<file path="src/rtl/axis_dp_pkg.sv">
// Shared definitions for the AXI-Stream datapath stages (splitter, padding, counters).
// Latency: n/a (types, constants and pure helper functions only).
// Backpressure: n/a.
package axis_dp_pkg;

    localparam int IN_W  = 64;
    localparam int OUT_W = 32;
    localparam int CNT_W = 32;

    // EMPTY: nothing held; FIRST: first half on the output; SECOND: second half on the output.
    typedef enum logic [1:0] {
        EMPTY  = 2'd0,
        FIRST  = 2'd1,
        SECOND = 2'd2
    } fsm_state_e;

    // Pick one 32-bit half of a 64-bit frame.
    function automatic logic [OUT_W-1:0] split_half(input logic [IN_W-1:0] frame,
                                                    input logic            take_high);
        return take_high ? frame[IN_W-1:OUT_W] : frame[OUT_W-1:0];
    endfunction

endpackage

</file>
<file path="src/rtl/axis_pkt_counter.sv">
// Counts accepted frames and publishes the frame count of each completed packet.
// Latency: pkt_frames_o/pkt_done_o update one cycle after the handshake carrying tlast.
// Backpressure: none; only qualified handshakes (hsk_i) advance the count.
//
// Ports: clk_i/rst_i (sync active-high reset), hsk_i (input frame accepted),
//        last_i (that frame ends the packet), pkt_frames_o (frames in last packet),
//        pkt_done_o (one-cycle pulse when pkt_frames_o updates).
module axis_pkt_counter
    import axis_dp_pkg::*;
(
    input  logic             clk_i,
    input  logic             rst_i,
    input  logic             hsk_i,
    input  logic             last_i,
    output logic [CNT_W-1:0] pkt_frames_o,
    output logic             pkt_done_o
);

    logic [CNT_W-1:0] frame_cnt_q,  frame_cnt_d;
    logic [CNT_W-1:0] pkt_frames_q, pkt_frames_d;
    logic             pkt_done_q,   pkt_done_d;

    always_comb begin
        frame_cnt_d  = frame_cnt_q;
        pkt_frames_d = pkt_frames_q;
        pkt_done_d   = 1'b0;
        if (hsk_i) begin
            if (last_i) begin
                // The closing frame itself counts, so a one-frame packet reports 1.
                pkt_frames_d = frame_cnt_q + CNT_W'(1);
                frame_cnt_d  = '0;
                pkt_done_d   = 1'b1;
            end else begin
                // Wraps naturally modulo 2^CNT_W.
                frame_cnt_d  = frame_cnt_q + CNT_W'(1);
            end
        end
    end

    always_ff @(posedge clk_i) begin
        if (rst_i) begin
            frame_cnt_q  <= '0;
            pkt_frames_q <= '0;
            pkt_done_q   <= 1'b0;
        end else begin
            frame_cnt_q  <= frame_cnt_d;
            pkt_frames_q <= pkt_frames_d;
            pkt_done_q   <= pkt_done_d;
        end
    end

    assign pkt_frames_o = pkt_frames_q;
    assign pkt_done_o   = pkt_done_q;

endmodule

</file>
<file path="src/rtl/axis_frame_split.sv">
// Splits each 64-bit input frame into two 32-bit output words, order set by HIGH_FIRST.
// Latency: first half valid one cycle after the input handshake; one word per cycle sustained.
// Backpressure: input ready only when empty or when the second half is leaving this cycle.
//
// Ports: s_axis_aclk (clock), s_axis_areset (sync active-high reset),
//        s_axis_* (64-bit frame input), m_axis_* (32-bit word output),
//        m_axis_hsked (output handshake), pkt_frames/pkt_done (per-packet frame count).
module axis_frame_split
    import axis_dp_pkg::*;
#(
    parameter bit HIGH_FIRST = 1'b1
) (
    input  logic             s_axis_aclk,
    input  logic             s_axis_areset,
    output logic             s_axis_tready,
    input  logic [IN_W-1:0]  s_axis_tdata,
    input  logic             s_axis_tlast,
    input  logic             s_axis_tvalid,
    input  logic             m_axis_tready,
    output logic [OUT_W-1:0] m_axis_tdata,
    output logic             m_axis_tlast,
    output logic             m_axis_tvalid,
    output logic             m_axis_hsked,
    output logic [CNT_W-1:0] pkt_frames,
    output logic             pkt_done
);

    fsm_state_e       state_q,  state_d;
    logic [IN_W-1:0]  data_q,   data_d;
    logic             last_q,   last_d;
    logic [OUT_W-1:0] tdata_q,  tdata_d;
    logic             tlast_q,  tlast_d;
    logic             tvalid_q, tvalid_d;
    logic             tready_c;
    logic             s_hsk;

    always_comb begin
        state_d  = state_q;
        data_d   = data_q;
        last_d   = last_q;
        tdata_d  = tdata_q;
        tlast_d  = tlast_q;
        tvalid_d = tvalid_q;
        tready_c = 1'b0;

        unique case (state_q)
            EMPTY: begin
                tready_c = 1'b1;
                if (s_axis_tvalid) begin
                    state_d  = FIRST;
                    data_d   = s_axis_tdata;
                    last_d   = s_axis_tlast;
                    tdata_d  = split_half(s_axis_tdata, HIGH_FIRST);
                    tlast_d  = 1'b0;
                    tvalid_d = 1'b1;
                end
            end
            FIRST: begin
                if (m_axis_tready) begin
                    state_d = SECOND;
                    tdata_d = split_half(data_q, !HIGH_FIRST);
                    tlast_d = last_q;
                end
            end
            SECOND: begin
                // The output register frees up this cycle exactly when the consumer
                // takes the second half, so a new frame can be loaded behind it.
                tready_c = m_axis_tready;
                if (m_axis_tready) begin
                    if (s_axis_tvalid) begin
                        state_d  = FIRST;
                        data_d   = s_axis_tdata;
                        last_d   = s_axis_tlast;
                        tdata_d  = split_half(s_axis_tdata, HIGH_FIRST);
                        tlast_d  = 1'b0;
                        tvalid_d = 1'b1;
                    end else begin
                        state_d  = EMPTY;
                        tlast_d  = 1'b0;
                        tvalid_d = 1'b0;
                    end
                end
            end
            default: begin
                state_d  = EMPTY;
                tvalid_d = 1'b0;
                tlast_d  = 1'b0;
            end
        endcase
    end

    always_ff @(posedge s_axis_aclk) begin
        if (s_axis_areset) begin
            state_q  <= EMPTY;
            data_q   <= '0;
            last_q   <= 1'b0;
            tdata_q  <= '0;
            tlast_q  <= 1'b0;
            tvalid_q <= 1'b0;
        end else begin
            state_q  <= state_d;
            data_q   <= data_d;
            last_q   <= last_d;
            tdata_q  <= tdata_d;
            tlast_q  <= tlast_d;
            tvalid_q <= tvalid_d;
        end
    end

    // Hold off the upstream stage for the whole reset window.
    assign s_axis_tready = tready_c & ~s_axis_areset;
    assign s_hsk         = s_axis_tvalid & s_axis_tready;

    assign m_axis_tdata  = tdata_q;
    assign m_axis_tlast  = tlast_q;
    assign m_axis_tvalid = tvalid_q;
    assign m_axis_hsked  = tvalid_q & m_axis_tready;

    axis_pkt_counter u_pkt_counter (
        .clk_i        (s_axis_aclk),
        .rst_i        (s_axis_areset),
        .hsk_i        (s_hsk),
        .last_i       (s_axis_tlast),
        .pkt_frames_o (pkt_frames),
        .pkt_done_o   (pkt_done)
    );

endmodule

</file>
<file path="config.mk">
export PLATFORM = ihp-sg13g2
export DESIGN_NAME = axis_frame_split
export DESIGN_NICKNAME = d
export VERILOG_FILES = /design/src/rtl/axis_dp_pkg.sv /design/src/rtl/axis_pkt_counter.sv /design/src/rtl/axis_frame_split.sv
export SDC_FILE = /design/constraint.sdc
export NUM_CORES = 1
export LEC_CHECK = 0
export BUFFER_PORTS_ARGS = -buffer_cell sg13g2_buf_2
export CORE_MARGIN = 35
export CORE_UTILIZATION = 51
export CTS_CLUSTER_DIAMETER = 30
export DETAILED_ROUTE_END_ITERATION = 7
export GPL_TIMING_DRIVEN = 0
export MAX_ROUTING_LAYER = Metal4
export PLACE_DENSITY = 0.76
export SYNTH_ARGS = -nofsm -noshare
export SYNTH_HDL_FRONTEND = slang
export SYNTH_HIERARCHICAL = 1
export SYNTH_SLANG_ARGS = --single-unit
export TNS_END_PERCENT = 1
</file>
<file path="constraint.sdc">
create_clock -name s_axis_aclk -period 1.3 [get_ports s_axis_aclk]
set_input_delay 0.26 -clock s_axis_aclk [delete_from_list [all_inputs] [get_ports s_axis_aclk]]
set_output_delay 0.26 -clock s_axis_aclk [all_outputs]
set_load 0.1 [all_outputs]
</file>
; ---- After elaboration in Yosys (flattened, before gate mapping)
; Index checks and enable logic that the tools add are counted.
[totals]
ram_bits = 0
elab_cells = 56
romBits = 0
n_memories = 0
regBits = 166
out_inout_bits = 69
latchBits = 0
in_bits = 69
[classes]
shift = 0
div = 0
add_sub_neg = 1
reduce_logical = 9
n_mul = 0
bitwise = 6
eq_ne = 5
order_cmp = 0
muxes = 26
[ops]
columns = operator, n
row1 = 32-bit 2-to-1 mux, 4
row2 = 64-bit 2-to-1 mux, 2
row3 = 64-bit one-hot mux with 2 select lines, 1
row4 = 32-bit one-hot mux with 3 select lines, 1
row5 = 32-bit by 1-bit adder with 32-bit output (second input constant), 1
row6 = 1-bit 2-to-1 mux, 10
row7 = 3-bit AND reduction, 3
row8 = 2-bit 2-to-1 mux, 3
row9 = 2-bit inequality test (second input constant), 3
row10 = 1-bit one-hot mux with 3 select lines, 2
row11 = 2-bit one-hot mux with 3 select lines, 1
row12 = 1-bit one-hot mux with 2 select lines, 2
row13 = 2-bit AND reduction, 2
row14 = 1-bit AND, 3
row15 = 1-bit inverter, 3
row16 = 3-bit nonzero test, 1
row17 = 2-bit by 1-bit equality test with 1-bit output (second input constant), 1
row18 = 2-bit equality test (second input constant), 1
row19 = 2-bit zero test, 1
row20 = 2-bit nonzero test, 1
row21 = 2-bit OR reduction, 1

; ---- Depth between registers and ports, before layout
; Gate-level depths: netlist (run 1).
[depth]
ltp_word = 6
depth_mapped = 9
mapped_depth_nobuf = 8

; ---- Cells and area by module
; The synthesis (run 1) kept the hierarchy.
[by_module_without_submodules]
columns = module, seq_area_each_um2, area_per_inst_um2, n_inst, cells_each
row1 = axis_frame_split, 3380.2, 6767.7, 1, 351
row2 = axis_pkt_counter, 3184.3, 6586.0, 1, 406

; ---- Worst setup path before layout (run 1)
; OpenSTA, ideal clock, no wires.
[synth_timing]
path_type = in2reg
startpoint = input s_axis_areset
endpoint = register u_pkt_counter.frame_cnt_q[27]
n_path_buf = 2
required_time_ps = 1173
setup_time_ps = 127
arrival_time_ps = 2326
slack_ps = -1153
cell_stages = 9
path_cell_list = buf_1 nor3_1 and2_1 inv_1 nor2_1 buf_1 nand2b_1 mux2_1 a21oi_1
[synth_between]
elab_chain_cells = 3
[synth_lines]
columns = item, line_no
row1 = from (decl), axis_frame_split.sv:14  ; input logic s_axis_areset,
row2 = 1-bit inverter, axis_frame_split.sv:111  ; assign s_axis_tready = tready_c & ~s_axis_areset;
row3 = 1-bit AND, axis_frame_split.sv:111
row4 = net s_axis_tready, axis_frame_split.sv:15  ; output logic s_axis_tready,
row5 = 1-bit AND, axis_frame_split.sv:112  ; assign s_hsk = s_axis_tvalid & s_axis_tready;
row6 = net s_hsk, axis_frame_split.sv:35  ; logic s_hsk;
row7 = to (signal assigned), axis_pkt_counter.sv:46  ; frame_cnt_q <= frame_cnt_d;
row8 = to (decl), axis_pkt_counter.sv:19  ; logic [CNT_W-1:0] frame_cnt_q, frame_cnt_d;
; The timed path passes the listed nets, and every way through them passes these cells.
; A chain may end at the register's enable or synchronous reset.

; ---- Worst setup path after layout (run 1)
[layout_timing]
startpoint = register u_pkt_counter.frame_cnt_q[9]
endpoint = register u_pkt_counter.pkt_frames_q[31] (netlist: u_pkt_counter/pkt_frames_o[31])
[layout_between]
elab_chain_cells = 1
[layout_lines]
columns = item, line_no
row1 = 32-bit by 1-bit adder with 32-bit output, axis_pkt_counter.sv:30  ; pkt_frames_d = frame_cnt_q + CNT_W'(1);
row2 = to (signal assigned), axis_pkt_counter.sv:47  ; pkt_frames_q <= pkt_frames_d;
row3 = to (decl), axis_pkt_counter.sv:20  ; logic [CNT_W-1:0] pkt_frames_q, pkt_frames_d;
; No other way between the ends.

==> results of run 1 <==
[flip-flops by register name, indices dropped and copies added (netlist names)]
signal	cells
m_axis_tdata	32
u_pkt_counter/pkt_frames_o	32
m_axis_tlast	1
u_pkt_counter/pkt_done_o	1
data_q	32
u_pkt_counter/frame_cnt_q	32
state_q	2
last_q	1
m_axis_tvalid	1
[worst min-delay path, cell delays in order]
cell and delay, ns:
buf_2 0.06, nand2_1 0.03, a21oi_1 0.05
[cells in the mapped netlist]
master / count
inv_1: 12
inv_2: 1
nor3_2: 32
a22oi_1: 9
nor2b_1: 8
nor2_2: 31
nor3_1: 14
and2_1: 7
xor2_1: 17
tiehi: 2
dlygate4sd2_1: 1
nand3b_1: 1
and4_1: 2
nand4_1: 21
and3_1: 4
nand2b_1: 10
xnor2_1: 12
mux2_1: 41
buf_2: 10
nand2_1: 102
buf_8: 8
buf_1: 26
a21oi_1: 95
dfrbpq_1: 134
nor2b_2: 28
a21oi_2: 4
nor4_1: 3
or4_1: 2
nand3_1: 15
buf_16: 6
nor2_1: 37
buf_4: 3
o21ai_1: 47
or3_1: 7
nor4_2: 5
[metal layers]
metal | global-route usage, % | part of all wire (%) | vias to the layer above
Metal3 | 11.9 | 41 | 233
Metal1 | - | - | 3407
Metal5 | - | 0 | -
Metal2 | 20.8 | 55 | 3022
Metal4 | 0.111 | 4.3 | 0
[power by group]
part,total [mW],internal [mW],switching (mW)
Combinational,1.79,0.669,1.12
Sequential,5.95,5.87,0.0775
Clock,5.18,3.66,1.53
[cell families (layout without fill, tap and decap cells)]
family,Yosys count,in the layout,share of synthesized area (%)
compound gates,155,155,10.8
xor+xnor,29,29,3.15
buf+inv,67,347,6.52
flops,134,134,49.2
mux,41,41,5.57
other cells,2,134,0.109
simple gates,329,329,24.7
[placed cells by master, fill, tap and decap left out]
cell type      count
dfrbpq_2          14
nor2b_1            6
a22oi_1            9
nor3_1             9
inv_2              1
inv_1             17
dlygate4sd2_1      1
dfrbpq_1         120
o21ai_1           47
buf_4             11
nor4_1             1
nand2b_1          10
nor2_1            33
nand3_1           15
mux2_1            41
nand4_1           21
xnor2_1           12
nand3b_1           1
and3_1             4
buf_8             56
or3_1              7
and2_2             2
buf_2            171
a21oi_2           10
or4_1              2
buf_16            32
nor3_2            37
a21oi_1           89
nor4_2             7
buf_1             57
nand2_1           98
nor2b_2           30
xor2_1            17
nor2_2            35
tiehi            134
inv_4              1
and2_1             5
and4_1             2
nand2_2            4
[cell type report]
cell class / instances / area (sq um)
Buffer: 54 / 991
Fill cell: 1098 / 7060
Inverter: 13 / 78.0
Clock buffer: 49 / 1500
Sequential cell: 134 / 6590
Timing Repair Buffer: 225 / 2420
Tie cell: 134 / 973
Clock inverter: 6 / 32.7
Multi-Input combinational cell: 554 / 6030
[how the worst min path moves through the flow]
stage	cells after the start	end	startpoint
3_3_place_gp	2	m_axis_tdata[14]	m_axis_tdata[14]
6_report	3	data_q[3]	s_axis_tdata[3]
3_5_place_dp	2	data_q[4]	data_q[4]
4_1_cts	3	data_q[18]	s_axis_tdata[18]
5_1_grt	3	data_q[18]	s_axis_tdata[18]
2_1_floorplan	2	data_q[0]	data_q[0]
[repair_timing]
item	CTS	global route
setup endpoints to repair	96	107
resized for setup	86	42
pin swaps	32	21
setup buffers	41	1
cloned	0	0
hold buffers	0	0
==> flow_summary.json, run 1 <==
{
  "status": "complete, but fails checks",
  "violations": "max-fanout violations, negative setup slack",
  "wl_metal4_mm": 1.46,
  "port_buffers": 136,
  "yosysSeqAreaShare_pct": 49.2,
  "hpwl_mm": 24.9,
  "first_global_vias": 6692,
  "reg2reg_depth": 6,
  "critPathBufInv": 1,
  "critPathRequiredTime_ns": 1.54,
  "clk_pin_slew_worst_paths_ns": 0.03,
  "grtUsageTotal_pct": 11.0,
  "synthTopCellsByArea": "dfrbpq_1 49%, a21oi_1 6.5%, mux2_1 5.6%",
  "gp_congestion": 0.694,
  "cp-start-kind": "flop",
  "grt_pass1_wl_mm": 49.0,
  "crit_start": "u_pkt_counter/frame_cnt_q[9]",
  "cts_max_level": 5,
  "crit_fanout": 4,
  "antenna_found_initial": 0,
  "placed_area_sq_mm": 0.0160,
  "worst_r2r_startpoint": "u_pkt_counter/frame_cnt_q[9]",
  "path_delay_family": "simple AND/OR/NAND/NOR gates",
  "cts_buffers": 49,
  "total_power_mw": 12.9,
  "hp-class": "input port to flop",
  "power_leakage_nw": 604,
  "instances_no_fill": 1169,
  "fin_area_sq_mm": 0.0186,
  "fin_setup_tns_ns": -2.88,
  "die_x_um": 232,
  "crit_type": "flop to flop",
  "yosysWarnings": 4,
  "clk_latency_ns": 0.37,
  "setup_viol": 34,
  "worst_r2r_endpoint": "u_pkt_counter/pkt_frames_o[31]",
  "nets": 1234,
  "synth_area_sq_mm": 0.0134,
  "slowest_delay_ns": 0.25,
  "wl_per_cell_um": 28.7,
  "finalMaxSlewViolations": 0,
  "metal3_wirelength_mm": 13.8,
  "avgSynthCellArea_sq_um": 17.6,
  "fin_crit_ns": 1.44,
  "fin_crit_sh_pct": 110,
  "initialDrtViolationCount": 367,
  "place_ws_ns": -0.731,
  "cp_data_arrival_time_ns": 1.68,
  "ys_seq_elements": 134,
  "tapCellCount": 0,
  "area_growth_syn_to_layout_pct": 39.4,
  "row_count": 42,
  "synthCells": 757,
  "crit_end": "u_pkt_counter/pkt_frames_o[31]",
  "final_util_pct": 72.5,
  "clock-sinks": 134,
  "dr.pass1.iters": 5,
  "clock_path_buffers": 3,
  "grt_max_degree": 17,
  "drive_above_1_share_pct": 35.2,
  "drv_fanout": 1,
  "worstPathCellList": "nand3_1, buf_1, nor4_2, nand4_1, xor2_1, a21oi_1",
  "drcViolationCount": 0,
  "via_count": 6662,
  "drt.antenna.violating_nets": 0,
  "antenna_cells": 0,
  "die_h_um": 232,
  "cts_tree": "done",
  "peakVddDrop_v": 0.0198,
  "synth_top_cell_by_area": "dfrbpq_1",
  "p_per_area_mw_per_mm2": 694,
  "root_buffer": "buf_8",
  "hold_violations": 0,
  "maxSlewHeadroom_pct": 84.6,
  "synth.top_cell.area_share_pct": 49.2,
  "fmax_mhz": 697,
  "wl_metal2_mm": 18.3,
  "io_pins": 138,
  "floorplan.initialDensity_pct": 52.0,
  "vias_per_cell": 5.70,
  "wirelength_mm": 33.6,
  "regToRegSetupSlack_ns": -0.14,
  "finClkSkew_ns": 0.00764,
  "drv_cap": 0,
  "crit_slowest_cell": "nor4_2",
  "dieArea_sq_mm": 0.0537,
  "crit_cells": 6,
  "dp_cells": 1074,
  "rsz0062_at_grt": "true",
  "hold-worst-slack_ns": 0.0609,
  "tightest_slew_ns": 0.387,
  "synth_cell_types": 35,
  "core_area_sq_mm": 0.0257,
  "overflow": 0,
  "setup_slack_ns": -0.135,
  "end_kind": "flop"
}
No activity file was read; power rests on OpenSTA's default activity.
==> run 2: changes to the inputs <==
Settings changed: CORE_ASPECT_RATIO set to 1.5.
==> flow_summary.json, run 2 (synthesis gave the netlist of run 1 again) <==
{
  "status": "complete, but fails checks",
  "violations": "max-fanout violations, negative setup slack",
  "drt.antenna.violating_nets": 0,
  "cts_buffers": 49,
  "fin_crit_ns": 1.44,
  "setup_viol": 32,
  "path_delay_family": "simple AND/OR/NAND/NOR gates",
  "internal_power_mw": 10.2,
  "cp_data_arrival_time_ns": 1.67,
  "hp-class": "input port to flop",
  "fin_crit_sh_pct": 111,
  "switching_power_mw": 2.71,
  "antenna_cells": 0,
  "cp-start-kind": "flop",
  "area_growth_syn_to_layout_pct": 39.7,
  "drcViolationCount": 0,
  "power_leakage_nw": 588,
  "power_frac_comb_pct": 13.9,
  "critPathBufInv": 2,
  "crit_slowest_cell": "nor4_2",
  "cts_max_level": 5,
  "worst_r2r_endpoint": "u_pkt_counter/pkt_frames_o[25]",
  "worstHoldEndpoint": "data_q[9]",
  "place_ws_ns": -0.683,
  "worst_r2r_startpoint": "u_pkt_counter/frame_cnt_q[9]",
  "gp_congestion": 0.679,
  "finClkSkew_ns": 0.0157,
  "p_seq_share_pct": 46.1,
  "reg2reg_depth": 7,
  "die_h_um": 268,
  "initialDrtViolationCount": 413,
  "critPathRequiredTime_ns": 1.53,
  "finalMaxSlewViolations": 0,
  "dr.pass1.iters": 5,
  "fmax_mhz": 694,
  "row_count": 51,
  "ctsHoldBuffers": 0,
  "peakVddDrop_v": 0.00907,
  "io_pins": 138,
  "end_kind": "flop",
  "hpwl_mm": 24.6,
  "clk_latency_ns": 0.37,
  "worstPathCellList": "nand3_1, nor4_2, buf_4, buf_8, nand4_1, xor2_1, a21oi_1",
  "regToRegSetupSlack_ns": -0.14,
  "grt_max_degree": 17,
  "core_area_sq_mm": 0.0254,
  "cts_tree": "done",
  "tightest_slew_ns": 0.359,
  "wirelength_mm": 32.6,
  "via_count": 6690,
  "crit_type": "flop to flop",
  "grt_pass1_wl_mm": 47.2,
  "overflow": 0,
  "layout_common_cells": "176 x buf_2, 134 x tiehi, 111 x dfrbpq_1",
  "power_frac_clock_pct": 40.1,
  "die_x_um": 202,
  "antenna_found_initial": 0,
  "crit_fanout": 4,
  "final_common_cell": "buf_2",
  "hold_depth": 3,
  "dieArea_sq_mm": 0.0542,
  "maxSlewHeadroom_pct": 85.7,
  "slowest_delay_ns": 0.23,
  "crit_cells": 7,
  "p_sw_share_pct": 21.0,
  "rsz0062_at_grt": "true",
  "port_buffers": 136,
  "wl_per_cell_um": 27.8,
  "first_global_vias": 6487,
  "floorplan.initialDensity_pct": 52.5,
  "nets": 1238,
  "root_buffer": "buf_8",
  "p_per_area_mw_per_mm2": 692,
  "drive_above_1_share_pct": 36.0,
  "clock_path_buffers": 3,
  "clock-sinks": 134,
  "clk_pin_slew_worst_paths_ns": 0.03,
  "tapCellCount": 0,
  "vias_per_cell": 5.70,
  "setup_slack_ns": -0.142,
  "grtUsageTotal_pct": 10.6,
  "fillers": 1090,
  "holdCritStartpoint": "s_axis_tdata[9]",
  "drv_fanout": 1,
  "hold_violations": 0,
  "fin_setup_tns_ns": -2.05,
  "drv_cap": 0
}
-- run 2: repair_timing --
| item | CTS | global route |
|---|---|---|
| pin swaps | 30 | 24 |
| gates cloned | 0 | 0 |
| hold endpoints to repair | 0 | 0 |
| setup endpoints to repair | 91 | 118 |
| setup buffers | 34 | 12 |
| gates resized for setup | 75 | 64 |
-- run 2: area by class of cell --
| type | instances | area [sq um] | area share [%] |
|---|---|---|---|
| repair buffers | 229 | 2480 | 13.3 |
| flip-flops and latches | 134 | 6610 | 35.4 |
| multi-input cells | 554 | 6010 | 32.2 |
| clock buffers | 49 | 1500 | 8.06 |
| clock inverters | 6 | 32.7 | 0.175 |
| plain buffers | 54 | 980 | 5.25 |
| tie cells | 134 | 973 | 5.21 |
| inverters | 13 | 78.0 | 0.418 |
-- run 2: metrics by stage --
step | instances | utilization (%) | power (mW) | hold slack, ns | cell area [sq um]
2_1_floorplan | 889 | - | 7.24 | 0.277 | 14400
3_3_place_gp | 1025 | 61.6 | 7.58 | 0.285 | 15700
3_5_place_dp | 1073 | 63.0 | 7.66 | 0.288 | 16000
4_1_cts | 1161 | 71.4 | 12.9 | 0.0471 | 18200
5_1_grt | 1173 | 73.3 | 13.3 | 0.0397 | 18700
6_report | 1173 | 73.3 | 12.9 | 0.0640 | 18700
-- run 2: tightest hold or removal path, delay by kind of cell --
family                 cells  cell delay (ns)
and+or+nand+nor            1             0.03
buffers and inverters      1             0.06
AOI/OAI and AO/OA          1             0.05
-- run 2: worst max path at each step --
stage                                                 to  slack [ns]                    startpoint
after floorplan            u_pkt_counter/frame_cnt_q[27]       -0.44                 s_axis_areset
after global placement     u_pkt_counter/frame_cnt_q[23]       -0.43  u_pkt_counter/frame_cnt_q[8]
after detailed placement   u_pkt_counter/pkt_frames_o[4]       -0.68                 m_axis_tready
after CTS                 u_pkt_counter/pkt_frames_o[27]       -0.07  u_pkt_counter/frame_cnt_q[0]
after global routing       u_pkt_counter/frame_cnt_q[23]       -0.17  u_pkt_counter/frame_cnt_q[9]
final                     u_pkt_counter/pkt_frames_o[25]       -0.14  u_pkt_counter/frame_cnt_q[9]
-- run 2: power by group through the flow --
stage	logic [mW]	registers [mW]	clock network, mW
floorplan	0.745	6.50	0
global placement	1.60	5.98	0
detailed placement	1.67	5.98	0
CTS	1.72	5.94	5.20
global route	1.89	5.96	5.43
finish	1.79	5.94	5.17
-- run 2: metal layers --
layer   global-route usage (%)  up-vias  wire length (um)  part of all wire, %
Metal2                    21.2     3039             18700                   57
Metal1                       -     3415                 -                    -
Metal3                    10.5      236             12300                   38
Metal4                   0.159        0              1620                  5.0
Metal5                       -        -                 0                    0
==> run 3: changes to the inputs <==
Settings changed: PLACE_DENSITY 0.76 to 0.78, RECOVER_POWER set to 100.
==> flow_summary.json, run 3 (synthesis gave the netlist of run 1 again) <==
{
  "setup_slack_ns": -0.0941,
  "finClkSkew_ns": 0.0169,
  "fin_crit_sh_pct": 107,
  "root_buffer": "buf_8",
  "finalMaxSlewViolations": 0,
  "grt_pass1_wl_mm": 48.2,
  "switching_power_mw": 2.75,
  "internal_power_mw": 10.1,
  "via_count": 6712,
  "regToRegSetupSlack_ns": -0.09,
  "drt.antenna.violating_nets": 0,
  "clock_path_buffers": 3,
  "fin_area_sq_mm": 0.0182,
  "dieArea_sq_mm": 0.0542,
  "die_h_um": 268,
  "tapCellCount": 0,
  "power_frac_comb_pct": 13.3,
  "power_frac_clock_pct": 40.5,
  "clk_latency_ns": 0.37,
  "hold_violations": 0,
  "reg2reg_depth": 12,
  "drcViolationCount": 0,
  "nets": 1227,
  "worst_path_most_repeated_cell": "buf_16",
  "row_count": 51,
  "hold_depth": 3,
  "fillers": 1144,
  "peakVddDrop_v": 0.0120,
  "final_common_cell": "buf_2",
  "drv_fanout": 1,
  "violations": "max-fanout violations, negative setup slack",
  "drv_cap": 0,
  "overflow": 0,
  "p_per_area_mw_per_mm2": 706,
  "placed_area_sq_mm": 0.0160,
  "critPathRequiredTime_ns": 1.53,
  "cts_tree": "done",
  "maxSlewHeadroom_pct": 82.1,
  "die_x_um": 202,
  "gp_congestion": 0.687,
  "core_area_sq_mm": 0.0254,
  "slowest_delay_ns": 0.19,
  "grt_max_degree": 17,
  "wirelength_mm": 32.9,
  "power_leakage_nw": 599,
  "area_growth_syn_to_layout_pct": 36.5,
  "antenna_found_initial": 0,
  "grtUsageTotal_pct": 10.9,
  "crit_cells": 12,
  "fmax_mhz": 717,
  "cp_data_arrival_time_ns": 1.63,
  "worst_r2r_startpoint": "state_q[1]",
  "drive_above_1_share_pct": 31.9,
  "initialDrtViolationCount": 452,
  "crit_type": "flop to flop",
  "hp-class": "input port to flop",
  "cts_buffers": 49,
  "wl_per_cell_um": 28.3,
  "place_ws_ns": -0.722,
  "cp-start-kind": "flop",
  "clk_pin_slew_worst_paths_ns": 0.03,
  "vias_per_cell": 5.78,
  "port_buffers": 136,
  "critPathBufInv": 6,
  "cts_max_level": 5,
  "rsz0062_at_grt": "true",
  "layout_common_cells": "139 x buf_2, 134 x tiehi, 116 x dfrbpq_1",
  "ctsHoldBuffers": 0,
  "p_sw_share_pct": 21.3,
  "setup_viol": 45,
  "antenna_cells": 0,
  "end_kind": "flop",
  "crit_fanout": 8,
  "status": "complete, but fails checks",
  "first_global_vias": 6407,
  "floorplan.initialDensity_pct": 52.5,
  "p_seq_share_pct": 46.1,
  "holdCritStartpoint": "s_axis_tdata[7]",
  "worst_r2r_endpoint": "u_pkt_counter/pkt_frames_o[25]",
  "worstPathCellList": "nor2b_2, nor3_2, and2_2, inv_2, buf_16, nor2_2, buf_8, buf_16, buf_8, buf_16, o21ai_1, a21oi_1",
  "worstHoldEndpoint": "data_q[7]",
  "tightest_slew_ns": 0.448,
  "hpwl_mm": 25.1,
  "fin_crit_ns": 1.39,
  "total_power_mw": 12.9,
  "clock-sinks": 134,
  "io_pins": 138,
  "crit_slowest_cell": "dfrbpq_1",
  "path_delay_family": "buffers and inverters",
  "dr.pass1.iters": 5
}
==> run 3: repair_timing <==
item                       in CTS  in global routing
setup endpoints to repair      97                 92
resized for setup              87                 29
setup buffers                  26                  7
pin swaps                      33                 18
==> run 3: worst max-delay path by stage <==
stage	from	endpoint	slack, ns
floorplan	s_axis_areset	u_pkt_counter/frame_cnt_q[27]	-0.44
global placement	u_pkt_counter/frame_cnt_q[8]	u_pkt_counter/frame_cnt_q[20]	-0.43
detailed placement	m_axis_tready	u_pkt_counter/pkt_frames_o[7]	-0.72
CTS	u_pkt_counter/frame_cnt_q[2]	u_pkt_counter/pkt_frames_o[17]	-0.06
global route	u_pkt_counter/frame_cnt_q[8]	u_pkt_counter/frame_cnt_q[23]	-0.20
finish	state_q[1]	u_pkt_counter/pkt_frames_o[25]	-0.09
==> run 3: routing by layer <==
metal,global-route usage (%),wire length [um],vias to the layer above,share of wire [%]
Metal5,-,0,-,0
Metal4,0.390,1980,0,6.0
Metal3,10.5,12200,252,37
Metal2,21.9,18700,3076,57
Metal1,-,-,3384,-
==> run 3: worst min-delay path, delay by kind of cell <==
kind	cells	cell delay [ns]
AND/OR/NAND/NOR	1	0.03
buffers and inverters	1	0.06
AO/OA/AOI/OAI	1	0.05
==> run 3: cell type report <==
class | count | area, sq um | area share (%)
tie | 134 | 973 | 5.33
multi-input combinational | 554 | 5990 | 32.9
clock buffer | 49 | 1500 | 8.25
sequential | 134 | 6600 | 36.2
inverter | 13 | 74.4 | 0.408
clock inverter | 6 | 32.7 | 0.179
buffer | 54 | 860 | 4.72
timing repair buffer | 218 | 2190 | 12.0
==> run 3: power by group through the flow <==
stage / sequential, mW / clock (mW) / combinational, mW
final: 5.94 / 5.22 / 1.72
after global routing: 5.95 / 5.48 / 1.82
after CTS: 5.94 / 5.23 / 1.74
after detailed placement: 5.98 / 0 / 1.68
after global placement: 5.97 / 0 / 1.60
after floorplan: 6.50 / 0 / 0.745
==> run 3: metrics by stage <==
stage	setup TNS [ns]	util (%)	cells	hold slack, ns
2_1_floorplan	-25.51	-	889	0.277
3_3_place_gp	-13.07	61.6	1025	0.285
3_5_place_dp	-40.08	63.0	1073	0.287
4_1_cts	-0.783	71.7	1154	0.0428
5_1_grt	-7.68	71.6	1162	0.0274
6_report	-1.76	71.6	1162	0.0633
